### config.mk
export PLATFORM = ihp-sg13g2
export DESIGN_NAME = x_conditioner
export DESIGN_NICKNAME = d
export VERILOG_FILES = /design/src/rtl/x_conditioner_pkg.sv /design/src/rtl/x_conditioner_sync.sv /design/src/rtl/x_conditioner.sv
export SDC_FILE = /design/constraint.sdc
export NUM_CORES = 1
export LEC_CHECK = 0
export CELL_PAD_IN_SITES_DETAIL_PLACEMENT = 0
export CELL_PAD_IN_SITES_GLOBAL_PLACEMENT = 1
export CORE_AREA = 20 20 83 86
export DETAILED_ROUTE_END_ITERATION = 12
export DIE_AREA = 0 0 103 106
export DONT_BUFFER_PORTS = 1
export HOLD_SLACK_MARGIN = 0.03
export PLACE_DENSITY_LB_ADDON = 0.25
export SYNTH_ARGS = -nofsm -noshare
export SYNTH_HDL_FRONTEND = slang
export SYNTH_SLANG_ARGS = --single-unit
export TNS_END_PERCENT = 100
### constraint.sdc
create_clock -name clk -period 0.8 [get_ports clk]
set_input_delay 0.16 -clock clk [delete_from_list [all_inputs] [get_ports clk]]
set_output_delay 0.16 -clock clk [all_outputs]
set_load 0.05 [all_outputs]
### src/rtl/x_conditioner_pkg.sv
// x_conditioner_pkg
// Shared definitions for the button conditioner: the debounce FSM state
// encoding and the default synchronizer depth and debounce length.
package x_conditioner_pkg;

  typedef enum logic [1:0] {
    LO      = 2'd0,
    WAIT_HI = 2'd1,
    HI      = 2'd2,
    WAIT_LO = 2'd3
  } deb_state_t;

  localparam int SYNC_STAGES_DEF     = 2;
  localparam int DEBOUNCE_CYCLES_DEF = 4;

endpackage

### src/rtl/x_conditioner_sync.sv
// sync_chain
// Plain flop chain that brings an asynchronous level into the clk domain.
// Ports:
//   clk  - clock, all flops update on the rising edge
//   rst  - synchronous active-low reset, clears every stage
//   d    - asynchronous input level
//   q    - synchronized level (last stage)
module sync_chain #(
  parameter int DEPTH = 2
) (
  input  logic clk,
  input  logic rst,
  input  logic d,
  output logic q
);

  logic [DEPTH-1:0] stage_r;

  // Shift the raw level through DEPTH flops; stage 0 is the metastable one.
  always_ff @(posedge clk) begin
    if (!rst) begin
      stage_r <= '0;
    end else begin
      stage_r <= {stage_r[DEPTH-2:0], d};
    end
  end

  assign q = stage_r[DEPTH-1];

endmodule

### src/rtl/x_conditioner.sv
// x_conditioner
// Conditions a bouncy button into a clean level for a downstream counter:
// synchronizer, four-state debounce FSM with a qualification counter,
// edge strobes, and an optional toggle (push-on/push-off) mode.
// Ports:
//   clk        - clock
//   rst        - synchronous active-low reset
//   btn_raw    - asynchronous bouncy button level
//   mode       - 0 = level mode, 1 = toggle mode (quasi-static)
//   x          - conditioned level (debounced level or toggle state)
//   rise_pulse - one-cycle strobe, first cycle the debounced level is 1
//   fall_pulse - one-cycle strobe, first cycle the debounced level is 0
//   busy       - high while a candidate transition is being qualified
module x_conditioner
  import x_conditioner_pkg::*;
#(
  parameter int SYNC_STAGES     = SYNC_STAGES_DEF,
  parameter int DEBOUNCE_CYCLES = DEBOUNCE_CYCLES_DEF
) (
  input  logic clk,
  input  logic rst,
  input  logic btn_raw,
  input  logic mode,
  output logic x,
  output logic rise_pulse,
  output logic fall_pulse,
  output logic busy
);

  localparam int CW = $clog2(DEBOUNCE_CYCLES) + 1;
  // Value at which the last qualifying sample completes the transition.
  localparam logic [CW-1:0] CNT_LAST = CW'(DEBOUNCE_CYCLES - 1);

  logic            btn_s;
  deb_state_t      state_r;
  deb_state_t      state_next_s;
  logic [CW-1:0]   cnt_r;
  logic [CW-1:0]   cnt_next_s;
  logic            rise_s;
  logic            fall_s;
  logic            rise_r;
  logic            fall_r;
  logic            busy_r;
  logic            tgl_r;
  logic            deb_s;

  sync_chain #(
    .DEPTH (SYNC_STAGES)
  ) u_sync (
    .clk (clk),
    .rst (rst),
    .d   (btn_raw),
    .q   (btn_s)
  );

  // State, counter and output strobe registers.
  always_ff @(posedge clk) begin
    if (!rst) begin
      state_r <= LO;
      cnt_r   <= '0;
      rise_r  <= 1'b0;
      fall_r  <= 1'b0;
      busy_r  <= 1'b0;
    end else begin
      state_r <= state_next_s;
      cnt_r   <= cnt_next_s;
      rise_r  <= rise_s;
      fall_r  <= fall_s;
      busy_r  <= (state_next_s == WAIT_HI) || (state_next_s == WAIT_LO);
    end
  end

  // Next-state, counter and strobe decode. The counter is loaded with 1 on
  // entry to a WAIT state and the exit happens at CNT_LAST, so it can never
  // exceed DEBOUNCE_CYCLES-1 and never wraps.
  always_comb begin
    state_next_s = state_r;
    cnt_next_s   = cnt_r;
    rise_s       = 1'b0;
    fall_s       = 1'b0;
    case (state_r)
      LO: begin
        if (btn_s) begin
          state_next_s = WAIT_HI;
          cnt_next_s   = {{(CW-1){1'b0}}, 1'b1};
        end else begin
          state_next_s = LO;
        end
      end
      WAIT_HI: begin
        if (!btn_s) begin
          state_next_s = LO;
          cnt_next_s   = '0;
        end else if (cnt_r == CNT_LAST) begin
          state_next_s = HI;
          cnt_next_s   = '0;
          rise_s       = 1'b1;
        end else begin
          cnt_next_s   = cnt_r + {{(CW-1){1'b0}}, 1'b1};
        end
      end
      HI: begin
        if (!btn_s) begin
          state_next_s = WAIT_LO;
          cnt_next_s   = {{(CW-1){1'b0}}, 1'b1};
        end else begin
          state_next_s = HI;
        end
      end
      WAIT_LO: begin
        if (btn_s) begin
          state_next_s = HI;
          cnt_next_s   = '0;
        end else if (cnt_r == CNT_LAST) begin
          state_next_s = LO;
          cnt_next_s   = '0;
          fall_s       = 1'b1;
        end else begin
          cnt_next_s   = cnt_r + {{(CW-1){1'b0}}, 1'b1};
        end
      end
      default: begin
        state_next_s = LO;
        cnt_next_s   = '0;
      end
    endcase
  end

  // Toggle state flips at the end of every cycle in which rise_pulse is high,
  // independent of mode so switching modes never loses presses.
  always_ff @(posedge clk) begin
    if (!rst) begin
      tgl_r <= 1'b0;
    end else begin
      tgl_r <= tgl_r ^ rise_r;
    end
  end

  assign deb_s      = (state_r == HI) || (state_r == WAIT_LO);
  // Mode selects between two registered sources so a mode change shows up
  // on x immediately without touching any state.
  assign x          = mode ? tgl_r : deb_s;
  assign rise_pulse = rise_r;
  assign fall_pulse = fall_r;
  assign busy       = busy_r;

endmodule
## Yosys cells after proc, flatten, opt, wreduce, memory -nomap -nowiden

Cells that the tools add are included.

- Eq/ne operators: 8
- Bitwise gates (word level): 3
- Add/sub/neg operators: 1
- Reduce and logical (&&, ||, !) cells: 6
- Multiplexer cells: 15

Operators with widths:

| cell | number |
|---|---|
| 2-to-1 mux 3 bit | 5 |
| case mux 3 bit (4 select lines) | 1 |
| 2-to-1 mux 2 bit | 4 |
| case mux 2 bit (4 select lines) | 1 |
| == test 2 bit (second input constant) | 3 |
| == test 2 x 1 -> 1 bit (second input constant) | 2 |
| 2-to-1 mux 1 bit | 4 |
| adder 3 x 1 -> 3 bit (second input constant) | 1 |
| == test 3 x 2 -> 1 bit (second input constant) | 1 |
| AND reduction 3 bit | 1 |
| OR reduction 3 bit | 1 |
| zero test 2 bit | 1 |
| logical OR 1 bit | 2 |
| inequality test 2 x 1 -> 1 bit (second input constant) | 1 |
| inequality test 2 bit (second input constant) | 1 |
| NOT 1 bit | 2 |
| AND reduction 2 bit | 1 |
| bitwise XOR 1 bit | 1 |

- Output and inout bits: 4
- Word-level logic and storage cells: 40
- Flip-flop bits (word level): 11

## Depth between registers and ports, before layout

Gate-level depths: netlist of run 1.

- Depth after elaboration: 6
- Depth in mapped cells: 3
- Mapped depth without buffers: 3

## Cells and area by module

Synthesis of run 1 repeated with hierarchy kept, for this count alone.

- Cells, all modules: 46
- Area, all modules: 812.9 µm²

By module, submodules not included:

| module | cells an instance | area each (µm²) | instances |
|---|---|---|---|
| x_conditioner | 41 | 689.5 | 1 |
| sync_chain | 5 | 123.4 | 1 |

## Worst setup path after synthesis of run 1

OpenSTA, ideal clock, no wires.

- Kind: reg-to-reg
- Start point: register, netlist name busy
- End point: register fall_r, in the netlist fall_pulse
- Data required time: 0.669 ns
- Arrival: 0.739 ns
- Buffers on the path: 0
- Setup time: 0.131 ns
- Setup slack: -0.070 ns
- Stages on the path, launching flop included: 4
- Path through: dfrbpq_1 -> nor2b_1 -> nand3_1 -> nor3_1

RTL lines:

| element | line | source |
|---|---|---|
| end signal: assignment | x_conditioner.sv:68 | `fall_r <= fall_s;` |
| end: declaration | x_conditioner.sv:42 | `logic fall_r;` |

## Worst setup path in the final report of run 1

- Start point: register state_r[1]
- End point: register cnt_r[1]

- Longest elaborated chain between the ends: 3
- Elaborated cells on any way between the ends: 8
- Classes of those cells: eq/ne: 5; mux: 1; reduce/logical: 2

RTL lines:

| element | line | source |
|---|---|---|
| start: declaration | x_conditioner.sv:35 | `deb_state_t state_r;` |
| start signal: assignment | x_conditioner.sv:65 | `state_r <= state_next_s;` |
| == test 2 bit or zero test 2 bit (tied branches) | x_conditioner.sv:81 | `case (state_r)` |
| inequality test 2 bit (no source line) or inequality test 2 x 1 -> 1 bit (tied branches) | -- |  |
| AND reduction 2 bit (no source line) | -- |  |
| end signal: assignment | x_conditioner.sv:66 | `cnt_r <= cnt_next_s;` |
| end: declaration | x_conditioner.sv:37 | `logic [CW-1:0] cnt_r;` |

Several ways; a longest one is shown, not always the timed one.
A chain may end at the register's enable or synchronous reset.

==> run_results.csv, run 1 <==
group,metric,value,unit
drt,routed_wirelength,1235,um
timing,fin_skew,1.139,ps
floorplan,io_pins,8,
global_route,grt_max_degree,8,
placed_design,place_hpwl,962,um
clock_network,cts_sinks,10,
timing,min_period,798.1,ps
placed_design,pre_cts_ws,70.20,ps
placed_design,port_buffers,0,
synthesis,synth_compound_area_share,7.207,%
timing,drv_slew,0,
drt,dr.pass1.iters,2,
min_path,holdCritPathClass,"input port to flop",
synthesis,synth_area,805.6,um^2
cells_and_area,layout_common_cells,"10 x tiehi, 8 x dfrbpq_1, 5 x buf_2",
critical_path,critical_path.max_fanout,7,
timing,period_share,99.76,%
floorplan,start_util,21.35,%
timing,drv_fanout,0,
global_route,grt_pass1_wl,2102,um
clock_network,clkTransAtPathRegs,60,ps
pwr,power.density,897.0,mW/mm^2
cells_and_area,nFillCells,262,
synthesis,synthMuxAreaShare,0,%
critical_path,required,840,ps
global_route,antenna_found_initial,0,
critical_path,end_kind,"flop",
clock_network,cts_buffer_depth,2,
timing,max_freq,1253,MHz
drt,drcViolationCount,0,
run,drv_cap,0,
global_route,grtUsageTotal,1.869,%
drt,vias,324,
drt,wl_per_cell,18.71,um
timing,final-hold-violation-count,0,
synthesis,ys_types,18,
timing,setup_ws,1.934,ps
drt,first_iter_violations,7,
floorplan,rows,16,
placed_design,routabilityCongestion,0.4861,
floorplan,taps,0,
cells_and_area,layout.nets,71,
synthesis,synth_comb_area_leader,"simple AND/OR/NAND/NOR gates",
floorplan,chipWidth,103,um
cells_and_area,fin_cells,66,
synthesis,synth_seq_area_share,60.81,%
critical_path,critPathArrivalTime,840,ps
cells_and_area,area_growth_syn_to_layout,25.68,%
floorplan,dieArea,0.01092,mm^2
cells_and_area,layout_commonest_cell,"tiehi",
timing,worstMarginPinSlew,227.2,ps
timing,finalSetupViolations,0,
synthesis,yosysWarnings,1,
timing,hold_ws,78.94,ps
pwr,p_leak,175.8,nW
clock_network,tritoncts,"built",
pwr,peakVddDrop,0.004856,V
timing,max_slew_margin,90.94,%
cells_and_area,drive_above_1_share,21.21,%
critical_path,cp-start-kind,"flop",
floorplan,die_y,106,um
drt,viasPerCell,4.909,
cells_and_area,final_cell_area,0.001012,mm^2
synthesis,synthSimpleGateAreaFrac,24.10,%
clock_network,htreeDepth,1,
pwr,power.total,0.9082,mW
synthesis,syn_inst,45,
timing,rsz0062_at_grt,"yes",
synthesis,synth-seq-cells,10,
clock_network,insertion_delay,160,ps
floorplan,core_area,0.003774,mm^2
synthesis,synth_xor_area_share,3.604,%
clock_network,cts_made_buffers,3,
synthesis,syn_area_per_cell,17.90,um^2
global_route,grt_remaining_overflow,0,
global_route,grt_pass1_vias,368,
drt,ant_nets,0,
placed_design,dpl.cell_count,61,
clock_network,cts_hold_buffers,0,
clock_network,root_buffer,"buf_2",
outcome,outcome,"complete, no violations",
critical_path,critPathKind,"flop to flop",
cells_and_area,antenna_cells,0,
placed_design,place_area,932.6,um^2
==> timing repair <==
| action | in CTS | in global routing |
|---|---|---|
| resized for setup | 5 | 5 |
| setup buffers | 1 | 0 |
| endpoints found under the setup margin | 2 | 6 |
| endpoints found under the hold margin | 0 | 0 |
| cloned | 0 | 0 |
| pin swaps | 1 | 7 |
==> synth_stat cells <==
cell type | instances | share of area (%)
dfrbpq_1 | 10 | 61
inv_1 | 5 | 3.4
and2_1 | 4 | 4.5
nand2_1 | 4 | 3.6
a21oi_1 | 3 | 3.4
nand3_1 | 3 | 3.4
nand4_1 | 2 | 2.7
nor2_1 | 2 | 1.8
nor3_1 | 2 | 2.3
o21ai_1 | 2 | 2.3
a21o_1 | 1 | 1.6
nand3b_1 | 1 | 1.6
nor2b_1 | 1 | 1.1
or2_2 | 1 | 1.4
or4_1 | 1 | 1.8
tiehi | 1 | 0.90
xnor2_1 | 1 | 1.8
xor2_1 | 1 | 1.8
==> report_power, final <==
part           switching, mW  internal, mW  total (mW)
clock network          0.105        0.0886       0.193
registers            0.00178         0.681       0.683
logic                 0.0194        0.0127      0.0320
total                  0.126         0.782       0.908
==> stage by stage <==
| step | util (%) | TNS (ps) |
|---|---|---|
| floorplan | - | 0 |
| global placement | 24.71 | 0 |
| detailed placement | 24.71 | 0 |
| CTS | 26.35 | -58.53 |
| global route | 26.83 | -220.4 |
| finish | 26.83 | 0 |
==> flip-flops by register name, summed over array words and instances (netlist names) <==
register        count
tgl_r               1
u_sync.stage_r      2
busy                1
rise_pulse          1
cnt_r               3
state_r             1
fall_pulse          1
==> routing by layer <==
metal	routed length [um]	global-route usage [%]	vias to the layer above
Metal1	-	-	189
Metal4	0	0	0
Metal3	615	3.292	0
Metal5	0	0	-
Metal2	620	4.322	135
==> cell families (layout without fill, tap and decap cells) <==
kind of cell              count (synthesis)  after routing
xor gates and xnor gates                  2              2
AOI/OAI and AO/OA                         6              6
DFF                                      10             10
and+or+nand+nor                          21             21
other                                     1             10
buffers and inverters                     5             17
==> path summary, 6_finish.rpt <==
path	cells after the start	from	endpoint	slack (ps)
worst max-delay path	5	state_r[1]	cnt_r[1]	2
worst min-delay path	1	rst	u_sync.stage_r[1]	80
worst max register to register	5	state_r[1]	cnt_r[1]	2
worst min register to register	1	u_sync.stage_r[0]	u_sync.stage_r[1]	270
==> critical path, stage by stage, from the launching register on <==
cell      delay, ps
dfrbpq_2        200
buf_2            80
xor2_1          100
buf_4           100
or4_1           160
nand3_1          50
==> area by class of cell <==
| cell class | count | area (um^2) | area share, % |
|---|---|---|---|
| sequential | 10 | 493.5 | 48.75 |
| multi-input combinational | 29 | 290.3 | 28.67 |
| timing repair buffer | 8 | 92.53 | 9.140 |
| tie | 10 | 72.58 | 7.168 |
| clock buffer | 4 | 34.47 | 3.405 |
| inverter | 5 | 29.03 | 2.867 |
Note: power is estimated with default switching activity, not from simulation.
==> inputs of run 2 (changes only) <==
--- a/config.mk
+++ b/config.mk
@@ -13,6 +13,7 @@
 export DONT_BUFFER_PORTS = 1
 export HOLD_SLACK_MARGIN = 0.03
 export PLACE_DENSITY_LB_ADDON = 0.25
+export SETUP_SLACK_MARGIN = 0.1
 export SYNTH_ARGS = -nofsm -noshare
 export SYNTH_HDL_FRONTEND = slang
 export SYNTH_SLANG_ARGS = --single-unit
==> run_results.csv, run 2 (synthesis results as in run 1) <==
group,metric,value,unit
outcome,outcome,"complete, no violations",
critical_path,critical_path.max_fanout,7,
pwr,peakVddDrop,0.003943,V
critical_path,critPathKind,"flop to flop",
timing,hold_ws,78.17,ps
floorplan,dieArea,0.01092,mm^2
timing,fin_skew,2.467,ps
placed_design,pre_cts_ws,82.15,ps
cells_and_area,layout_commonest_cell,"tiehi",
global_route,grt_pass1_vias,359,
cells_and_area,reg_top3,"cnt_r (3), u_sync.stage_r (2)",
timing,max_slew_margin,91.45,%
clock_network,cts_buffer_depth,2,
cells_and_area,largest_reg_flops,3,
drt,viasPerCell,4.910,
drt,dr.pass1.iters,3,
placed_design,port_buffers,0,
cells_and_area,top_register,"cnt_r",
timing,setup_ws,1.159,ps
min_path,min_from,"rst",
clock_network,clkTransAtPathRegs,60,ps
global_route,grt_max_degree,8,
min_path,holdCritPathClass,"input port to flop",
cells_and_area,multi_input_area,292.1,um^2
global_route,grt_remaining_overflow,0,
timing,worstMarginPinSlew,214.4,ps
run,drv_cap,0,
timing,finalSetupViolations,0,
cells_and_area,seqCellArea,495.3,um^2
floorplan,core_area,0.003774,mm^2
global_route,grtUsageTotal,1.772,%
critical_path,r2r_start,"state_r[1]",
drt,wl_per_cell,17.96,um
floorplan,die_y,106,um
floorplan,rows,16,
cells_and_area,area_growth_syn_to_layout,28.38,%
cells_and_area,layout_common_cells,"10 x tiehi, 7 x dfrbpq_1, 6 x buf_2",
clock_network,cts_made_buffers,3,
floorplan,taps,0,
timing,rsz0062_at_grt,"yes",
drt,drcViolationCount,0,
timing,drv_fanout,0,
critical_path,critPathArrivalTime,840,ps
cells_and_area,fin_cells,67,
placed_design,dpl.cell_count,59,
critical_path,r2r_slack,1,ps
timing,max_freq,1252,MHz
drt,ant_nets,0,
clock_network,tritoncts,"built",
cells_and_area,antenna_cells,0,
clock_network,insertion_delay,160,ps
critical_path,end_kind,"flop",
pwr,p_leak,173.8,nW
critical_path,startpoint,"state_r[1]",
timing,period_share,99.86,%
timing,final-hold-violation-count,0,
global_route,antenna_found_initial,0,
critical_path,required,840,ps
cells_and_area,nFillCells,269,
drt,routed_wirelength,1203,um
floorplan,io_pins,8,
timing,drv_slew,0,
clock_network,cts_sinks,10,
clock_network,htreeDepth,1,
critical_path,cp-start-kind,"flop",
placed_design,place_hpwl,908.3,um
clock_network,root_buffer,"buf_2",
pwr,power.density,882.2,mW/mm^2
pwr,power.total,0.9124,mW
global_route,grt_pass1_wl,1980,um
floorplan,chipWidth,103,um
cells_and_area,drive_above_1_share,25.37,%
timing,min_period,798.8,ps
drt,first_iter_violations,13,
floorplan,start_util,21.35,%
cells_and_area,layout.nets,72,
drt,vias,329,
placed_design,routabilityCongestion,0.4873,
run 2: worst max-delay path, cell delays in order, from the launching register on:
cell      delay, ps
dfrbpq_2        200
buf_2            80
xor2_1           90
buf_2           110
or2_2           130
a21oi_1          70
run 2: final cells by class:
class	instances	area share (%)
flip-flops and latches	10	47.89
multi-input cells	29	28.25
repair buffers	9	10.70
tie cells	10	7.018
clock buffers	4	3.333
inverters	5	2.807
run 2: stage by stage:
step	utilization, %	TNS (ps)	cell area (um^2)
finish	27.40	0	1034
global route	27.40	-161.5	1034
CTS	26.97	-29.68	1018
detailed placement	24.42	0	921.7
global placement	24.42	0	921.7
floorplan	-	0	881.8
run 2: path summary, 6_finish.rpt:
| kind | to | cells past startpoint |
|---|---|---|
| setup / recovery | cnt_r[2] | 5 |
| hold / removal | u_sync.stage_r[0] | 1 |
| setup reg to reg | cnt_r[2] | 5 |
| hold reg to reg | u_sync.stage_r[1] | 1 |
run 2: power by group:
part           internal (mW)  switching [mW]
Combinational         0.0123          0.0178
Sequential             0.681         0.00310
Clock                 0.0887           0.109
Total                  0.782           0.130
run 2: what timing repair did:
item                                    4_1_cts  5_1_grt
pin swaps                                     0        3
hold buffers                                  0        0
cloned                                        0        0
setup buffers                                 4        0
endpoints found under the setup margin        7        8
resized for setup                             7        3
run 2: metal layers:
layer	share of wire [%]	vias up	global-route usage [%]	wire length, um
Metal5	0	-	0	0
Metal4	0.17	0	0	2
Metal3	54	2	3.752	653
Metal2	45	136	3.218	547
Metal1	-	191	-	-
==> inputs of run 3 (changes only) <==
==> constraint.sdc (replaced) <==
create_clock -name clk -period 1 [get_ports clk]
set_input_delay 0.2 -clock clk [delete_from_list [all_inputs] [get_ports clk]]
set_output_delay 0.2 -clock clk [all_outputs]
set_load 0.05 [all_outputs]
==> run_results.csv, run 3 (synthesis results as in run 1) <==
group,metric,value,unit
critical_path,end_kind,"primary output",
drt,wl_metal3,615,um
drt,vias,304,
timing,max_slew_margin,90.87,%
placed_design,port_buffers,0,
floorplan,start_util,21.35,%
cells_and_area,reg_top3,"cnt_r (3), u_sync.stage_r (2)",
drt,dr_wl_metal4,0,um
floorplan,core_area,0.003774,mm^2
placed_design,place_hpwl,908.1,um
floorplan,io_pins,8,
critical_path,critical_path.max_fanout,3,
floorplan,dieArea,0.01092,mm^2
critical_path,critPathArrivalTime,650,ps
drt,dr.pass1.iters,2,
cells_and_area,antenna_cells,0,
cells_and_area,largest_reg_flops,3,
clock_network,htreeDepth,1,
global_route,grt_pass1_vias,331,
placed_design,routabilityCongestion,0.4759,
placed_design,place_area,892.7,um^2
timing,drv_fanout,0,
timing,max_freq,1172,MHz
critical_path,cp-start-kind,"flop",
clock_network,cts_buffer_depth,2,
drt,metal2Wirelength,526,um
cells_and_area,layout.nets,67,
cells_and_area,final_cell_area,945.3,um^2
drt,viasPerCell,4.984,
timing,drv_slew,0,
timing,setup_tns,0,ps
drt,top_layer_used,"Metal3",
critical_path,critPathKind,"flop to primary output",
cells_and_area,drive_above_1_share,16.39,%
critical_path,slowest_delay,210,ps
critical_path,path_cells,"inv_2, o21ai_1, buf_4",
cells_and_area,layout_commonest_cell,"tiehi",
drt,first_iter_violations,8,
clock_network,root_buffer,"buf_2",
min_path,holdCritPathClass,"input port to flop",
clock_network,insertion_delay,160,ps
drt,ant_nets,0,
pwr,peakVddDrop,0.004626,V
clock_network,tritoncts,"built",
cells_and_area,layout_common_cells,"10 x tiehi, 9 x dfrbpq_1, 5 x buf_2",
drt,wl_per_cell,18.72,um
timing,worstMarginPinSlew,228.9,ps
clock_network,clkTransAtPathRegs,60,ps
timing,rsz0062_at_grt,"yes",
pwr,p_leak,176.9,nW
timing,min_period,853.5,ps
global_route,grt_remaining_overflow,0,
critical_path,cp_slowest_cell,"dfrbpq_2",
floorplan,chipWidth,103,um
global_route,grt_max_degree,8,
timing,finalSetupViolations,0,
outcome,outcome,"complete, no violations",
run,drv_cap,0,
pwr,power.density,749.8,mW/mm^2
global_route,grtUsageTotal,1.753,%
timing,period_share,85.35,%
critical_path,required,800,ps
floorplan,taps,0,
drt,drcViolationCount,0,
global_route,grt_pass1_wl,1972,um
floorplan,die_y,106,um
timing,fin_skew,5.354,ps
clock_network,cts_sinks,10,
cells_and_area,area_growth_syn_to_layout,17.34,%
cells_and_area,top_register,"cnt_r",
drt,routed_wirelength,1142,um
clock_network,cts_made_buffers,3,
timing,final-hold-violation-count,0,
floorplan,rows,16,
global_route,antenna_found_initial,0,
run 3: repair_timing:
item,CTS,global route
hold buffers,0,0
pin swaps,0,2
setup endpoints to repair,1,6
gates cloned,0,0
setup buffers,0,1
gates resized for setup,3,3
run 3: per-layer routing:
layer | up-vias | global-route usage [%]
Metal5 | - | 0
Metal4 | 0 | 0
Metal1 | 179 | -
Metal2 | 125 | 3.816
Metal3 | 0 | 3.259
run 3: path summary, 6_finish.rpt:
path / start / endpoint / slack (ps) / cells past startpoint
max: state_r[1] / x / 150 / 3
min: rst / u_sync.stage_r[1] / 120 / 1
max reg2reg: busy / fall_pulse / 220 / 3
min reg2reg: u_sync.stage_r[0] / u_sync.stage_r[1] / 270 / 1
run 3: report_power, final:
part | internal, mW | switching [mW]
sequential | 0.545 | 0.00370
clock | 0.0598 | 0.0820
combinational | 0.00662 | 0.0119
total | 0.611 | 0.0976
run 3: layout make-up:
cell class                 count  area [um^2]
fill                         272         2829
sequential                    10        491.7
multi-input combinational     29        284.9
tie                           10        72.58
timing repair buffer           4        39.92
inverter                       5        29.03
clock buffer                   3        27.22
run 3: critical path, delay by kind of cell (launching register included):
family,cells,cell delay [ps]
compound gates,1,90
buf+inv,2,190
flops,1,210
run 3: metrics by stage:
stage	power, mW	worst slack (ps)	std cells	hold slack, ps	utilization [%]
floorplan	0.5711	130.2	54	247.9	-
global placement	0.5746	186.6	57	251.4	23.65
detailed placement	0.5746	178.2	57	254.1	23.65
CTS	0.7128	101.8	60	114.2	24.62
global route	0.7306	82.62	61	98.63	25.05
finish	0.7088	146.5	61	117.8	25.05
